[src/rtl/alu_pkg.sv]
// Shared opcode, flag-index and FSM-state definitions for the ALU arbiter slice.
package alu_pkg;

    localparam logic [2:0] OP_ADD = 3'b000;
    localparam logic [2:0] OP_SUB = 3'b001;
    localparam logic [2:0] OP_AND = 3'b010;
    localparam logic [2:0] OP_OR  = 3'b011;
    localparam logic [2:0] OP_XOR = 3'b100;
    localparam logic [2:0] OP_SLL = 3'b101;
    localparam logic [2:0] OP_SRL = 3'b110;
    localparam logic [2:0] OP_SRA = 3'b111;

    localparam int FLG_OVF   = 3;
    localparam int FLG_CARRY = 2;
    localparam int FLG_ZERO  = 1;
    localparam int FLG_NEG   = 0;

    typedef enum logic [1:0] {
        ST_IDLE = 2'd0,
        ST_EXEC = 2'd1,
        ST_RESP = 2'd2
    } state_t;

endpackage

[src/rtl/alu.sv]
// Combinational ALU: add/sub with carry/overflow, bitwise logic, and shifts
// whose amount saturates at WIDTH-1.
module alu
    import alu_pkg::*;
#(
    parameter int WIDTH = 8
) (
    input  logic [WIDTH-1:0] i_a,
    input  logic [WIDTH-1:0] i_b,
    input  logic [2:0]       i_op,
    output logic [WIDTH-1:0] o_y,
    output logic [3:0]       o_flags
);

    localparam int SH_W = $clog2(WIDTH);

    logic [WIDTH:0]     w_sum;
    logic [WIDTH:0]     w_dif;
    logic [SH_W-1:0]    w_shamt;
    logic [WIDTH-1:0]   w_y;
    logic               w_c;
    logic               w_v;

    always_comb begin
        w_sum   = {1'b0, i_a} + {1'b0, i_b};
        w_dif   = {1'b0, i_a} - {1'b0, i_b};
        w_shamt = (i_b >= WIDTH'(WIDTH)) ? SH_W'(WIDTH - 1) : i_b[SH_W-1:0];
        w_y     = '0;
        w_c     = 1'b0;
        w_v     = 1'b0;
        case (i_op)
            OP_ADD: begin
                w_y = w_sum[WIDTH-1:0];
                w_c = w_sum[WIDTH];
                w_v = (i_a[WIDTH-1] == i_b[WIDTH-1]) && (w_y[WIDTH-1] != i_a[WIDTH-1]);
            end
            OP_SUB: begin
                // carry out of the extended subtract is the borrow
                w_y = w_dif[WIDTH-1:0];
                w_c = w_dif[WIDTH];
                w_v = (i_a[WIDTH-1] != i_b[WIDTH-1]) && (w_y[WIDTH-1] != i_a[WIDTH-1]);
            end
            OP_AND: w_y = i_a & i_b;
            OP_OR:  w_y = i_a | i_b;
            OP_XOR: w_y = i_a ^ i_b;
            OP_SLL: w_y = i_a << w_shamt;
            OP_SRL: w_y = i_a >> w_shamt;
            OP_SRA: w_y = WIDTH'($signed(i_a) >>> w_shamt);
        endcase
        o_flags            = '0;
        o_flags[FLG_OVF]   = w_v;
        o_flags[FLG_CARRY] = w_c;
        o_flags[FLG_ZERO]  = (w_y == '0);
        o_flags[FLG_NEG]   = w_y[WIDTH-1];
    end

    assign o_y = w_y;

endmodule

[src/rtl/alu_arbiter.sv]
// Two-port round-robin front end to a single shared ALU; one operation in
// flight, fixed two-edge latency from accept to response.
module alu_arbiter
    import alu_pkg::*;
#(
    parameter int WIDTH = 8
) (
    input  logic             clk,
    input  logic             rst,
    input  logic             req0_valid,
    output logic             req0_ready,
    input  logic [WIDTH-1:0] req0_a,
    input  logic [WIDTH-1:0] req0_b,
    input  logic [2:0]       req0_op,
    input  logic             req1_valid,
    output logic             req1_ready,
    input  logic [WIDTH-1:0] req1_a,
    input  logic [WIDTH-1:0] req1_b,
    input  logic [2:0]       req1_op,
    output logic             rsp0_valid,
    input  logic             rsp0_ready,
    output logic [WIDTH-1:0] rsp0_y,
    output logic [3:0]       rsp0_flags,
    output logic             rsp1_valid,
    input  logic             rsp1_ready,
    output logic [WIDTH-1:0] rsp1_y,
    output logic [3:0]       rsp1_flags,
    output logic             busy
);

    state_t           r_state;
    logic             r_ptr;
    logic             r_gnt;
    logic [WIDTH-1:0] r_a;
    logic [WIDTH-1:0] r_b;
    logic [2:0]       r_op;
    logic [WIDTH-1:0] r_y;
    logic [3:0]       r_flags;

    logic             w_idle;
    logic             w_resp;
    logic             w_any;
    logic             w_pick;
    logic             w_rsp_hs;
    logic [WIDTH-1:0] w_y;
    logic [3:0]       w_flags;

    // Pointer only matters on contention; a lone requester always wins.
    assign w_any    = req0_valid | req1_valid;
    assign w_pick   = (req0_valid && req1_valid) ? r_ptr : req1_valid;
    assign w_idle   = (r_state == ST_IDLE) && !rst;
    assign w_resp   = (r_state == ST_RESP) && !rst;
    assign w_rsp_hs = r_gnt ? rsp1_ready : rsp0_ready;

    assign req0_ready = w_idle && w_any && !w_pick;
    assign req1_ready = w_idle && w_any && w_pick;
    assign rsp0_valid = w_resp && !r_gnt;
    assign rsp1_valid = w_resp && r_gnt;
    assign busy       = (r_state != ST_IDLE) && !rst;
    assign rsp0_y     = r_y;
    assign rsp1_y     = r_y;
    assign rsp0_flags = r_flags;
    assign rsp1_flags = r_flags;

    alu #(.WIDTH(WIDTH)) u_alu (
        .i_a     (r_a),
        .i_b     (r_b),
        .i_op    (r_op),
        .o_y     (w_y),
        .o_flags (w_flags)
    );

    always_ff @(posedge clk) begin
        if (rst) begin
            r_state <= ST_IDLE;
            r_ptr   <= 1'b0;
            r_gnt   <= 1'b0;
            r_a     <= '0;
            r_b     <= '0;
            r_op    <= '0;
            r_y     <= '0;
            r_flags <= '0;
        end else begin
            case (r_state)
                ST_IDLE: begin
                    if (w_any) begin
                        r_gnt   <= w_pick;
                        r_ptr   <= !w_pick;
                        r_a     <= w_pick ? req1_a  : req0_a;
                        r_b     <= w_pick ? req1_b  : req0_b;
                        r_op    <= w_pick ? req1_op : req0_op;
                        r_state <= ST_EXEC;
                    end
                end
                ST_EXEC: begin
                    r_y     <= w_y;
                    r_flags <= w_flags;
                    r_state <= ST_RESP;
                end
                ST_RESP: begin
                    if (w_rsp_hs) r_state <= ST_IDLE;
                end
                default: r_state <= ST_IDLE;
            endcase
        end
    end

endmodule

[config.mk]
export PLATFORM = asap7
export DESIGN_NAME = alu_arbiter
export DESIGN_NICKNAME = d
export VERILOG_FILES = /design/src/rtl/alu_pkg.sv /design/src/rtl/alu.sv /design/src/rtl/alu_arbiter.sv
export SDC_FILE = /design/constraint.sdc
export NUM_CORES = 1
export LEC_CHECK = 0
export BUFFER_PORTS_ARGS = -buffer_cell BUFx4_ASAP7_75t_R
export CORE_ASPECT_RATIO = 2
export CORE_MARGIN = 1
export CORE_UTILIZATION = 40
export CORNER = WC
export DETAILED_ROUTE_END_ITERATION = 16
export HOLD_SLACK_MARGIN = 3.0
export SYNTH_ARGS = -nofsm -noshare
export SYNTH_HDL_FRONTEND = slang
export SYNTH_SLANG_ARGS = --single-unit
export TNS_END_PERCENT = 50
[constraint.sdc]
# times in ps, capacitances in fF
create_clock -name clk -period 1058 [get_ports clk]
set_input_delay 52.9 -clock clk [delete_from_list [all_inputs] [get_ports clk]]
set_output_delay 52.9 -clock clk [all_outputs]
set_load 2 [all_outputs]
==> results of run 1 <==
-- how the worst max path moves through the flow --
| stage | start | end | slack (ps) |
|---|---|---|---|
| 2_1_floorplan | r_b[0]$_SDFFE_PP0P_ | rsp0_flags[1]$_SDFFE_PP0P_ | 303 |
| 3_3_place_gp | r_b[1]$_SDFFE_PP0P_ | rsp0_flags[1]$_SDFFE_PP0P_ | 245 |
| 3_5_place_dp | r_b[1]$_SDFFE_PP0P_ | rsp0_flags[1]$_SDFFE_PP0P_ | 234 |
| 4_1_cts | r_b[1]$_SDFFE_PP0P_ | rsp0_flags[1]$_SDFFE_PP0P_ | 233 |
| 5_1_grt | r_b[1]$_SDFFE_PP0P_ | rsp0_flags[1]$_SDFFE_PP0P_ | 199 |
| 6_report | r_b[1]$_SDFFE_PP0P_ | rsp0_flags[1]$_SDFFE_PP0P_ | 226 |
-- stage by stage --
stage,worst slack (ps),total power (W),hold slack (ps),utilization (%),instances
6_report,226,0.000137,25.5,46.8,575
5_1_grt,199,0.000142,20.7,46.8,575
4_1_cts,233,0.000137,25.0,46.8,575
3_5_place_dp,234,0.000119,94.3,46.1,567
3_3_place_gp,245,0.000120,93.8,46.1,567
2_1_floorplan,303,0.000108,77.8,-,430
-- critical path, delay by kind of cell, from the launching register on --
| family | cells | cell delay, ps |
|---|---|---|
| simple gates | 4 | 192 |
| fa+ha+maj | 2 | 157 |
| flops | 1 | 77 |
| buf+inv | 2 | 126 |
| compound gates | 7 | 260 |
-- cell usage after synthesis, drive strengths merged --
library cell and count:
AND2 22, AND3 18, AND4 6, AND5 4, AO21 36, AO22 2
AO221 3, AO222 19, AO31 1, AO32 6, AOI21 5, AOI211 6
AOI22 2, BUF 56, DFFHQN 34, FA 4, INV 49, MAJ 13
NAND2 24, NAND3 1, NOR2 9, NOR3 2, OA21 16, OA211 29
OA22 3, OA31 4, OA33 2, OAI21 6, OAI22 2, OR2 7
OR3 19, OR4 7, XNOR2 8, XOR2 5
-- layout make-up --
type                            instances  area share (%)
Clock buffer                            6            1.09
Clock inverter                          1           0.127
Inverter                               49            3.74
Multi-Input combinational cell        291            58.3
Sequential cell                        34            17.3
Tap cell                              116            5.90
Timing Repair Buffer                   78            13.6
-- state kept, by name (all words and copies together), names as in the netlist --
| name | cells |
|---|---|
| r_a | 8 |
| r_b | 8 |
| rsp0_y | 7 |
| rsp0_flags | 4 |
| r_op | 3 |
| r_state | 2 |
| r_gnt | 1 |
| r_ptr | 1 |
-- timing repair --
action                    4_1_cts  5_1_grt
hold buffers                    1        0
hold endpoints to repair        1        0
setup buffers                   0        0
-- power groups by stage --
stage / registers [W] / clock network (W) / logic [W]
4_1_cts: 0.0000416 / 0.0000188 / 0.0000769
3_5_place_dp: 0.0000427 / 0 / 0.0000768
5_1_grt: 0.0000419 / 0.0000199 / 0.0000803
6_report: 0.0000416 / 0.0000183 / 0.0000773
3_3_place_gp: 0.0000427 / 0 / 0.0000771
2_1_floorplan: 0.0000384 / 0 / 0.0000697
-- layer usage --
| layer | vias to the layer above | GRT usage, % |
|---|---|---|
| M5 | 0 | 3.00 |
| M3 | 292 | 18.5 |
| M1 | 1596 | - |
| M6 | 0 | 0 |
| M2 | 2242 | 19.4 |
| M4 | 60 | 1.94 |
| M7 | - | 0 |
-- kinds of logic after synthesis --
group,Yosys count,share of synthesized area (%)
xor+xnor,13,4.18
simple gates,119,22.4
buf+inv,105,13.1
compound gates,142,35.4
flops,34,19.9
fa+ha+maj,17,5.06
==> impl_table.tex, run 1 <==
\begin{tabular}{lr}
\hline
Metric & Value \\
\hline
\multicolumn{2}{l}{\textbf{Status}} \\
\quad Status & completed \\
\multicolumn{2}{l}{\textbf{Clock network}} \\
\quad CTS H-Tree Depth & 2 \\
\quad Total number of clock tree sinks & 34 \\
\quad Buffers from clock root to sink, at most & 2 \\
\quad Cell at the root of the clock tree & BUFx4\_ASAP7\_75t\_R \\
\quad Clock-pin transition on the worst setup and hold timing paths & approximately 34 ps \\
\quad Number of gates resized after cts & 0 \\
\quad CTS buffer count & 5 \\
\quad CTS tree & built \\
\quad Skew-Pair Late Insertion Delay & $\sim$80 ps \\
\multicolumn{2}{l}{\textbf{Power}} \\
\quad P\_sw & between 0.00005 and 0.00006 W \\
\quad Internal portion of total power & roughly 0.000083 W \\
\quad Switching share of total power & 39.1\% \\
\quad Power density over the cells & $\sim$2400 nW/µm² \\
\quad Part of the power in the clock network & a little over an eighth \\
\quad Leak Pwr & between 700 and 800 nW \\
\quad Comb pwr share & a little under three fifths \\
\quad Reg power frac & around 30\% \\
\quad Largest vdd supply drop & a little over 0.8 mV \\
\multicolumn{2}{l}{\textbf{Place}} \\
\quad Detailed placer's ending HPWL & 998 µm \\
\quad Post-place instance area & roughly 57 µm² \\
\quad Final RePlAce weighted congestion & slightly above 0.6 \\
\quad IO Port Bufs & 72 \\
\multicolumn{2}{l}{\textbf{Synth}} \\
\quad Fraction of synthesized cell area taken by the top area cell type & $\sim$20\% \\
\quad Synthesized netlist net count & approximately 480 \\
\quad Largest area contributor in the synthesized netlist & DFFHQNx1\_ASAP7\_75t\_R \\
\quad Count of synthesis-stage warnings from yosys & 1 \\
\quad Instance count of the mapped netlist & between 400 and 500 \\
\quad Number of synthesized register bits & 34 \\
\quad Synth area leaders & DFFHQNx1\_ASAP7\_75t\_R 20\%, BUFx2\_ASAP7\_75t\_R 7.3\%, OA211x2\_ASAP7\_75t\_R 6.8\% \\
\quad Sequential share of the synthesized area & between 10\% and 20\% \\
\quad Yosys cell types & 39 \\
\quad Mean instance size in the synthesized netlist & $\sim$0.12 µm² \\
\quad Post-synthesis instance area & around 50 µm² \\
\multicolumn{2}{l}{\textbf{Final layout}} \\
\quad Multi-input combinational cell area & 33.4 µm² \\
\quad Area delta synth->final & 15.0\% \\
\quad Share of post-route cells with drive strength above 1 & between 40\% and 50\% \\
\quad Sequential cell area & 9.91 µm² \\
\quad Antenna fix cells & 0 \\
\quad Most common cell after layout, fill and taps aside & BUFx4\_ASAP7\_75t\_R \\
\quad Finished Cell Area & 57.3 µm² \\
\quad Layout Nets & 507 \\
\quad Commonest cells after routing, fill and taps aside & 77 x BUFx4\_ASAP7\_75t\_R, 49 x INVx1\_ASAP7\_75t\_R, 36 x AO21x1\_ASAP7\_75t\_R \\
\quad Number of filler cells placed in the layout & approximately 670 \\
\multicolumn{2}{l}{\textbf{Timing}} \\
\quad Least-Margin Pin Slew & $\sim$220 ps \\
\quad Final setup TNS & 0 ps \\
\quad Setup repair after global routing missed its margin & false \\
\quad Achievable Freq & approximately 1.2 GHz \\
\quad Worst slew margin relative to its limit & between 30\% and 40\% \\
\quad Post-layout min period & approximately 830 ps \\
\quad Fin crit share & 78.6\% \\
\quad Final Hold Vio Count & 0 \\
\quad Skew final & 5.87 ps \\
\quad Slew Viols, Final & 0 \\
\quad Final setup violation count & 0 \\
\multicolumn{2}{l}{\textbf{Route}} \\
\quad Final routed DRC violation total & 0 \\
\quad Violation count after the first detailed-routing iteration & between 100 and 150 \\
\quad Highest layer used for signal routing & M5 \\
\quad Routed length on M2 & 448 µm \\
\quad Total M3 wirelength after detailed routing & between 600 and 700 µm \\
\quad Number of nets with antenna violations after detailed routing & 0 \\
\quad Vias & about 4.2k \\
\quad Final routed wire length divided by cell count & approximately 2.2 µm \\
\quad First-pass DRT Iterations & 6 \\
\quad M4 routed wirelength & 111 µm \\
\quad Detail-routed via count per cell & $\sim$7.3 \\
\quad Wire length reported by the detailed router & approximately 1300 µm \\
\multicolumn{2}{l}{\textbf{Floorplanning}} \\
\quad Initial Util & around 41\% \\
\quad Row count & 58 \\
\quad Die span in y & 17.8 µm \\
\quad DIE AREA & around 180 µm² \\
\quad Core Region & $\sim$120 µm² \\
\quad Top-level port count & 73 \\
\quad Die extent in x & 9.89 µm \\
\multicolumn{2}{l}{\textbf{Global route}} \\
\quad Overall global routing resource usage & 8.83\% \\
\quad Wire length of the first global-routing pass & $\sim$2000 µm \\
\quad Via count of the first global-routing pass & 3818 \\
\quad Maximum number of pins on one net before global-route repair & 24 \\
\quad Overflow left after global routing & 0 \\
\multicolumn{2}{l}{\textbf{Critical path}} \\
\quad Crit path kind & flip-flop to flip-flop \\
\quad WP data arrival & roughly 900 ps \\
\quad Reg2reg setup slack & 226 ps \\
\quad Endpoint of the lowest-slack register-to-register path & rsp0\_flags[1]\$\_SDFFE\_PP0P\_ \\
\quad Critical path, cell by cell & BUFx2 -> INVx1 -> OA211x2 -> AO221x1 -> AOI22x1 -> MAJx2 -> AOI21x1 -> AO21x1 -> FAx1 -> AND3x1 -> OAI21x1 -> AND4x1 -> AND3x1 -> AND5x1 -> AO31x2 \\
\quad Depth of the worst register-to-register path & 15 \\
\quad Critical Path End Type & flip-flop \\
\quad Origin of the critical flop-to-flop path & r\_b[1]\$\_SDFFE\_PP0P\_ \\
\quad Largest fanout on the critical path & 16 \\
\quad Most frequent cell on the critical path & AND3x1\_ASAP7\_75t\_R \\
\quad Critical path required time & around 1100 ps \\
\quad Cell at the slowest stage of the critical path & FAx1\_ASAP7\_75t\_R \\
\quad Critical Path Start Type & flip-flop \\
\quad Longest individual stage delay on the worst path & 107 ps \\
\multicolumn{2}{l}{\textbf{Hold path}} \\
\quad Worst hold path startpoint & req1\_a[7] \\
\quad Worst hold path type & primary input to flip-flop \\
\quad Worst hold path cell count & 2 \\
\quad End point of the most critical hold path & r\_a[7]\$\_SDFFE\_PP0P\_ \\
\multicolumn{2}{l}{\textbf{Run}} \\
\quad Number of maximum-capacitance constraint violations & 0 \\
\hline
\end{tabular}
No activity file was read; power rests on OpenSTA's default activity.
==> run 2: changes to the inputs <==
- clock period: 1058 -> 850 ps (I/O delays scaled with it)
==> run 2 against run 1 <==
Against the previous run:
- hold slack lost 11 ps
- clock-buffer cell count unchanged
- core utilization is 0.53 points higher
- first-iteration DRC count down 11%
- sequential cell count is the same
- worst setup slack got worse by 110 ps
- sequential power increased by 18%
- routed wire length unchanged
- fmax rose by 13%
- critical endpoint unchanged
- register-to-register slack lost 110 ps
- die area stayed put
==> impl_table.tex, run 2 (synthesis gave the netlist of run 1 again) <==
\begin{tabular}{lr}
\hline
Metric & Value \\
\hline
\multicolumn{2}{l}{\textbf{Status}} \\
\quad Status & completed (unchanged) \\
\multicolumn{2}{l}{\textbf{Critical path}} \\
\quad Cell at the slowest stage of the critical path & FAx1\_ASAP7\_75t\_R (unchanged) \\
\quad Origin of the critical flop-to-flop path & r\_b[1]\$\_SDFFE\_PP0P\_ (unchanged) \\
\quad Critical Path Start Type & flip-flop (unchanged) \\
\quad Critical Path End Type & flip-flop (unchanged) \\
\quad WP data arrival & 796 ps (was 894 ps) \\
\quad Crit path kind & flip-flop to flip-flop (unchanged) \\
\quad Longest individual stage delay on the worst path & 105 ps (was 107 ps) \\
\quad CP startpoint & r\_b[1]\$\_SDFFE\_PP0P\_ (unchanged) \\
\quad Critical path, cell by cell & INVx1 -> OA211x2 -> AO221x1 -> AOI22x1 -> MAJx2 -> AOI21x1 -> AO21x1 -> FAx1 -> AND3x1 -> OAI21x1 -> AND4x1 -> AND3x1 -> AND5x1 -> AO31x2 (was BUFx2 -> INVx1 -> OA211x2 -> AO221x1 -> AOI22x1 -> MAJx2 -> AOI21x1 -> AO21x1 -> FAx1 -> AND3x1 -> OAI21x1 -> AND4x1 -> AND3x1 -> AND5x1 -> AO31x2) \\
\quad Most frequent cell on the critical path & AND3x1\_ASAP7\_75t\_R (unchanged) \\
\quad Largest fanout on the critical path & 8 (was 16) \\
\quad Critical path required time & 912 ps (was 1120 ps) \\
\multicolumn{2}{l}{\textbf{Final layout}} \\
\quad Share of post-route cells with drive strength above 1 & 48.1\% (was 47.1\%) \\
\quad Most common cell after layout, fill and taps aside & BUFx4\_ASAP7\_75t\_R (unchanged) \\
\quad Commonest cells after routing, fill and taps aside & 77 x BUFx4\_ASAP7\_75t\_R, 49 x INVx1\_ASAP7\_75t\_R, 36 x AO21x1\_ASAP7\_75t\_R (unchanged) \\
\quad Area delta synth->final & 16.3\% (was 15.0\%) \\
\quad Layout Nets & 516 (was 507) \\
\quad Antenna fix cells & 0 (unchanged) \\
\quad Finished Cell Area & 58.0 µm² (was 57.3 µm²) \\
\multicolumn{2}{l}{\textbf{Power}} \\
\quad Largest vdd supply drop & 0.736 mV (was 0.823 mV) \\
\quad Power density over the cells & 2960 nW/µm² (was 2390 nW/µm²) \\
\quad Leak Pwr & 717 nW (was 706 nW) \\
\multicolumn{2}{l}{\textbf{Floorplanning}} \\
\quad Die extent in x & 9.89 µm (unchanged) \\
\quad Core Region & 123 µm² (unchanged) \\
\quad Top-level port count & 73 (unchanged) \\
\quad Die span in y & 17.8 µm (unchanged) \\
\quad Row count & 58 (unchanged) \\
\quad DIE AREA & 176 µm² (unchanged) \\
\quad Initial Util & 40.7\% (unchanged) \\
\multicolumn{2}{l}{\textbf{Clock network}} \\
\quad CTS H-Tree Depth & 2 (unchanged) \\
\quad Buffers from clock root to sink, at most & 2 (unchanged) \\
\quad Skew-Pair Late Insertion Delay & 81 ps (was 80 ps) \\
\quad Total number of clock tree sinks & 34 (unchanged) \\
\quad Cell at the root of the clock tree & BUFx4\_ASAP7\_75t\_R (unchanged) \\
\quad CTS buffer count & 5 (unchanged) \\
\quad Number of gates resized after cts & 0 (unchanged) \\
\quad CTS tree & built (unchanged) \\
\quad Clock-pin transition on the worst setup and hold timing paths & 33 ps (was 34 ps) \\
\quad Cts-stage hold buffer count & 1 (unchanged) \\
\quad Post-CTS Repair Setup Buffers & 0 (unchanged) \\
\multicolumn{2}{l}{\textbf{Global route}} \\
\quad Via count of the first global-routing pass & 3921 (was 3818) \\
\quad Overflow left after global routing & 0 (unchanged) \\
\quad Maximum number of pins on one net before global-route repair & 24 (unchanged) \\
\quad Wire length of the first global-routing pass & 1950 µm (was 1980 µm) \\
\quad Overall global routing resource usage & 8.66\% (was 8.83\%) \\
\multicolumn{2}{l}{\textbf{Place}} \\
\quad IO Port Bufs & 72 (unchanged) \\
\quad Final RePlAce weighted congestion & 0.626 (was 0.605) \\
\quad Post-place instance area & 57.2 µm² (was 56.6 µm²) \\
\quad Detailed placer's ending HPWL & 1000 µm (was 998 µm) \\
\multicolumn{2}{l}{\textbf{Timing}} \\
\quad Slew Viols, Final & 0 (unchanged) \\
\quad Final setup violation count & 0 (unchanged) \\
\quad Least-Margin Pin Slew & 224 ps (was 221 ps) \\
\quad Post-layout min period & 734 ps (was 832 ps) \\
\quad Skew final & 5.70 ps (was 5.87 ps) \\
\quad Final setup TNS & 0 ps (unchanged) \\
\quad Worst slew margin relative to its limit & 29.9\% (was 30.8\%) \\
\quad Fin crit share & 86.4\% (was 78.6\%) \\
\quad Achievable Freq & 1.36 GHz (was 1.20 GHz) \\
\quad Setup repair after global routing missed its margin & false (unchanged) \\
\quad Final Hold Vio Count & 0 (unchanged) \\
\multicolumn{2}{l}{\textbf{Route}} \\
\quad Vias & 4265 (was 4190) \\
\quad Detail-routed via count per cell & 7.30 (was 7.29) \\
\quad Number of nets with antenna violations after detailed routing & 0 (unchanged) \\
\quad Final routed wire length divided by cell count & 2.18 µm (was 2.21 µm) \\
\quad Violation count after the first detailed-routing iteration & 131 (was 148) \\
\quad Wire length reported by the detailed router & 1270 µm (unchanged) \\
\quad Routed length on M2 & 450 µm (was 448 µm) \\
\quad First-pass DRT Iterations & 4 (was 6) \\
\quad M4 routed wirelength & 99 µm (was 111 µm) \\
\quad Final routed DRC violation total & 0 (unchanged) \\
\quad Total M3 wirelength after detailed routing & 658 µm (was 656 µm) \\
\multicolumn{2}{l}{\textbf{Hold path}} \\
\quad Worst hold path startpoint & rst (was req1\_a[7]) \\
\quad Worst hold path type & primary input to flip-flop (unchanged) \\
\multicolumn{2}{l}{\textbf{Run}} \\
\quad Number of maximum-capacitance constraint violations & 0 (unchanged) \\
\hline
\end{tabular}
run 2: worst paths after layout:
| kind | slack (ps) | endpoint | depth (start not counted) |
|---|---|---|---|
| max | 116 | rsp0_flags[1]$_SDFFE_PP0P_ | 14 |
| min | 15 | r_state[1]$_SDFFE_PP0P_ | 3 |
| max reg2reg | 116 | rsp0_flags[1]$_SDFFE_PP0P_ | 14 |
| min reg2reg | 104 | r_ptr$_SDFFE_PP0P_ | 2 |
run 2: cell type report:
cell class | count | area (µm²)
fill | 687 | 64.6
multi-input combinational | 291 | 33.4
sequential | 34 | 9.91
timing repair buffer | 87 | 8.44
tap | 116 | 3.38
inverter | 49 | 2.14
clock buffer | 6 | 0.627
clock inverter | 1 | 0.0729
run 2: worst max-delay path, delay by kind of cell (launching register included):
family | cells | cell delay (ps)
AO/OA/AOI/OAI | 7 | 253
adder cells (fa/ha/maj) | 2 | 150
buffers and inverters | 1 | 40
flip-flops | 1 | 83
AND/OR/NAND/NOR | 4 | 188
run 2: where the power goes:
group | internal [W] | switching, W
sequential | 0.0000435 | 0.00000525
clock | 0.0000104 | 0.0000127
combinational | 0.0000500 | 0.0000492
total | 0.000104 | 0.0000672
run 2: layer usage:
layer,vias to the layer above,share of wire (%),GRT usage [%]
M1,1614,-,-
M2,2305,35,18.2
M3,282,52,18.4
M4,64,7.8,2.00
M5,0,5.1,3.41
M6,0,0,0
M7,-,0,0
run 2: stage by stage:
| step | total power, W | setup slack (ps) | util [%] | hold slack [ps] | std cells |
|---|---|---|---|---|---|
| after CTS | 0.000172 | 120 | 47.3 | 13.6 | 584 |
| after detailed placement | 0.000149 | 121 | 46.7 | 83.5 | 576 |
| final | 0.000172 | 116 | 47.3 | 14.7 | 584 |
| after global routing | 0.000178 | 91.1 | 47.3 | 8.83 | 584 |
| after floorplan | 0.000134 | 94.7 | - | 67.4 | 430 |
| after global placement | 0.000150 | 126 | 46.7 | 83.5 | 576 |
==> run 3: changes to the inputs <==
- CTS_BUF_LIST: not set -> BUFx2_ASAP7_75t_R
==> run 3 against run 2 <==
Against the previous run:
- sequential share of layout area shrank 0.28 points
- fmax shrank 0.71%
- sequential power is essentially flat
- combinational power is essentially flat
- clock skew grew 2.1 ps
- design area grew 1.7%
- critical endpoint unchanged
- highest routed layer unchanged
==> impl_table.tex, run 3 (synthesis gave the netlist of run 1 again) <==
\begin{tabular}{lr}
\hline
Metric & Value \\
\hline
\multicolumn{2}{l}{\textbf{Status}} \\
\quad Status & completed (unchanged) \\
\multicolumn{2}{l}{\textbf{Timing}} \\
\quad Least-Margin Pin Slew & 226 ps (was 224 ps) \\
\quad Final setup TNS & 0 ps (unchanged) \\
\quad Post-layout min period & 739 ps (was 734 ps) \\
\quad Final Hold Vio Count & 0 (unchanged) \\
\quad Slew Viols, Final & 0 (unchanged) \\
\quad Fin crit share & 87.0\% (was 86.4\%) \\
\quad Achievable Freq & 1.35 GHz (was 1.36 GHz) \\
\quad Worst slew margin relative to its limit & 29.4\% (was 29.9\%) \\
\quad Setup repair after global routing missed its margin & false (unchanged) \\
\quad Skew final & 7.81 ps (was 5.70 ps) \\
\quad Final setup violation count & 0 (unchanged) \\
\multicolumn{2}{l}{\textbf{Global route}} \\
\quad Overall global routing resource usage & 8.64\% (was 8.66\%) \\
\quad Wire length of the first global-routing pass & 1950 µm (about the same) \\
\quad Overflow left after global routing & 0 (unchanged) \\
\quad Maximum number of pins on one net before global-route repair & 24 (unchanged) \\
\quad Via count of the first global-routing pass & 3930 (was 3921) \\
\multicolumn{2}{l}{\textbf{Critical path}} \\
\quad Crit path depth & 14 (unchanged) \\
\quad Critical path, cell by cell & INVx1 -> OA211x2 -> AO221x1 -> AOI22x1 -> MAJx2 -> AOI21x1 -> AO21x1 -> FAx1 -> AND3x1 -> OAI21x1 -> AND4x1 -> AND3x1 -> AND5x1 -> AO31x2 (unchanged) \\
\quad Reg2reg setup slack & 111 ps (was 116 ps) \\
\quad Most frequent cell on the critical path & AND3x1\_ASAP7\_75t\_R (unchanged) \\
\quad Cell at the slowest stage of the critical path & FAx1\_ASAP7\_75t\_R (unchanged) \\
\quad Crit path kind & flip-flop to flip-flop (unchanged) \\
\quad Critical Path End Type & flip-flop (unchanged) \\
\quad Critical Path Start Type & flip-flop (unchanged) \\
\quad Combined buffer and inverter count along the critical path & 1 (unchanged) \\
\quad Longest individual stage delay on the worst path & 104 ps (was 105 ps) \\
\quad Top cell family by delay on the critical path & compound AO/OA/AOI/OAI gates (unchanged) \\
\quad Critical path required time & 910 ps (was 912 ps) \\
\quad Largest fanout on the critical path & 8 (unchanged) \\
\quad WP data arrival & 799 ps (was 796 ps) \\
\quad Depth of the worst register-to-register path & 14 (unchanged) \\
\multicolumn{2}{l}{\textbf{Power}} \\
\quad Largest vdd supply drop & 0.683 mV (was 0.736 mV) \\
\quad Power density over the cells & 2840 nW/µm² (was 2960 nW/µm²) \\
\quad Leak Pwr & 730 nW (was 717 nW) \\
\multicolumn{2}{l}{\textbf{Route}} \\
\quad Detail-routed via count per cell & 7.23 (was 7.30) \\
\quad Final routed wire length divided by cell count & 2.14 µm (was 2.18 µm) \\
\quad Violation count after the first detailed-routing iteration & 122 (was 131) \\
\quad Final routed DRC violation total & 0 (unchanged) \\
\quad First-pass DRT Iterations & 4 (unchanged) \\
\quad Number of nets with antenna violations after detailed routing & 0 (unchanged) \\
\quad Wire length reported by the detailed router & 1280 µm (was 1270 µm) \\
\quad Vias & 4340 (was 4265) \\
\multicolumn{2}{l}{\textbf{Floorplanning}} \\
\quad Row count & 58 (unchanged) \\
\quad Die span in y & 17.8 µm (unchanged) \\
\quad Initial Util & 40.7\% (unchanged) \\
\quad Die extent in x & 9.89 µm (unchanged) \\
\quad Top-level port count & 73 (unchanged) \\
\quad DIE AREA & 176 µm² (unchanged) \\
\quad Core Region & 123 µm² (unchanged) \\
\multicolumn{2}{l}{\textbf{Clock network}} \\
\quad Cell at the root of the clock tree & BUFx2\_ASAP7\_75t\_R (was BUFx4\_ASAP7\_75t\_R) \\
\quad Clock-pin transition on the worst setup and hold timing paths & 51 ps (was 33 ps) \\
\quad Cts-stage hold buffer count & 1 (unchanged) \\
\quad Number of gates resized after cts & 0 (unchanged) \\
\quad Total number of clock tree sinks & 34 (unchanged) \\
\quad Skew-Pair Late Insertion Delay & 79 ps (was 81 ps) \\
\quad CTS H-Tree Depth & 2 (unchanged) \\
\quad CTS tree & built (unchanged) \\
\quad Buffers from clock root to sink, at most & 2 (unchanged) \\
\quad Post-CTS Repair Setup Buffers & 0 (unchanged) \\
\quad CTS buffer count & 5 (unchanged) \\
\multicolumn{2}{l}{\textbf{Final layout}} \\
\quad Number of filler cells placed in the layout & 687 (unchanged) \\
\quad Commonest cells after routing, fill and taps aside & 72 x BUFx4\_ASAP7\_75t\_R, 49 x INVx1\_ASAP7\_75t\_R, 36 x AO21x1\_ASAP7\_75t\_R, 36 x BUFx2\_ASAP7\_75t\_R, 34 x DFFHQNx1\_ASAP7\_75t\_R (was 77 x BUFx4\_ASAP7\_75t\_R, 49 x INVx1\_ASAP7\_75t\_R, 36 x AO21x1\_ASAP7\_75t\_R) \\
\quad Post-Layout Cell Count & 600 (was 584) \\
\quad Antenna fix cells & 0 (unchanged) \\
\quad Layout Nets & 532 (was 516) \\
\quad Most common cell after layout, fill and taps aside & BUFx4\_ASAP7\_75t\_R (unchanged) \\
\quad Finished Cell Area & 59.0 µm² (was 58.0 µm²) \\
\quad Share of post-route cells with drive strength above 1 & 49.8\% (was 48.1\%) \\
\quad Area delta synth->final & 18.3\% (was 16.3\%) \\
\multicolumn{2}{l}{\textbf{Place}} \\
\quad Detailed placer's ending HPWL & 1000 µm (unchanged) \\
\quad IO Port Bufs & 72 (unchanged) \\
\quad Cells after DPL & 576 (unchanged) \\
\quad Final RePlAce weighted congestion & 0.626 (unchanged) \\
\quad Post-place instance area & 57.2 µm² (unchanged) \\
\multicolumn{2}{l}{\textbf{Hold path}} \\
\quad Worst hold path type & primary input to flip-flop (unchanged) \\
\quad Worst hold path cell count & 2 (was 3) \\
\multicolumn{2}{l}{\textbf{Run}} \\
\quad Number of maximum-capacitance constraint violations & 0 (unchanged) \\
\hline
\end{tabular}
[run 3: cell count changes in the layout (fill, tap and decap cells not counted), sizes merged]
cell,previous run,this run
INV,50,51
BUF,93,108
[run 3: worst paths after layout]
| path | end | from |
|---|---|---|
| min reg2reg | r_ptr$_SDFFE_PP0P_ | r_ptr$_SDFFE_PP0P_ |
| max reg2reg | rsp0_flags[1]$_SDFFE_PP0P_ | r_b[1]$_SDFFE_PP0P_ |
| min | r_a[1]$_SDFFE_PP0P_ | req1_a[1] |
| max | rsp0_flags[1]$_SDFFE_PP0P_ | r_b[1]$_SDFFE_PP0P_ |
[run 3: stage by stage]
| stage | setup slack (ps) | hold WS [ps] | power (W) | utilization (%) |
|---|---|---|---|---|
| after CTS | 114 | 8.75 | 0.000166 | 47.1 |
| after detailed placement | 121 | 83.5 | 0.000149 | 46.7 |
| after floorplan | 94.7 | 67.4 | 0.000134 | - |
| after global placement | 126 | 83.5 | 0.000150 | 46.7 |
| after global routing | 84.3 | 3.01 | 0.000174 | 48.1 |
| final | 111 | 12.3 | 0.000168 | 48.1 |
[run 3: worst register-to-register path, stage delays in order (launching register included)]
cell                  delay [ps]
DFFHQNx1_ASAP7_75t_R          89
INVx1_ASAP7_75t_R             40
OA211x2_ASAP7_75t_R           60
AO221x1_ASAP7_75t_R           50
AOI22x1_ASAP7_75t_R           34
MAJx2_ASAP7_75t_R             46
AOI21x1_ASAP7_75t_R           14
AO21x1_ASAP7_75t_R            43
FAx1_ASAP7_75t_R             104
AND3x1_ASAP7_75t_R            40
OAI21x1_ASAP7_75t_R           18
AND4x1_ASAP7_75t_R            45
AND3x1_ASAP7_75t_R            43
AND5x1_ASAP7_75t_R            60
AO31x2_ASAP7_75t_R            34
[run 3: layout make-up]
class | instances | area [µm²] | area share [%]
Clock inverter | 2 | 0.131 | 0.223
Timing Repair Buffer | 103 | 9.61 | 16.3
Inverter | 49 | 2.14 | 3.64
Tap cell | 116 | 3.38 | 5.74
Sequential cell | 34 | 9.91 | 16.8
Multi-Input combinational cell | 291 | 33.4 | 56.7
Clock buffer | 5 | 0.365 | 0.618
[run 3: power breakdown]
group / internal, W / switching (W)
sequential: 0.0000433 / 0.00000525
combinational: 0.0000509 / 0.0000494
clock: 0.00000537 / 0.0000127
[run 3: per-layer routing]
| layer | vias up | GRT usage, % | routed length (µm) | part of all wire (%) |
|---|---|---|---|---|
| M7 | - | 0 | 0 | 0 |
| M6 | 0 | 0 | 0 | 0 |
| M5 | 0 | 3.34 | 64 | 5.0 |
| M4 | 64 | 2.00 | 104 | 8.1 |
| M3 | 294 | 18.4 | 668 | 52 |
| M2 | 2336 | 18.2 | 444 | 35 |
| M1 | 1646 | - | - | - |
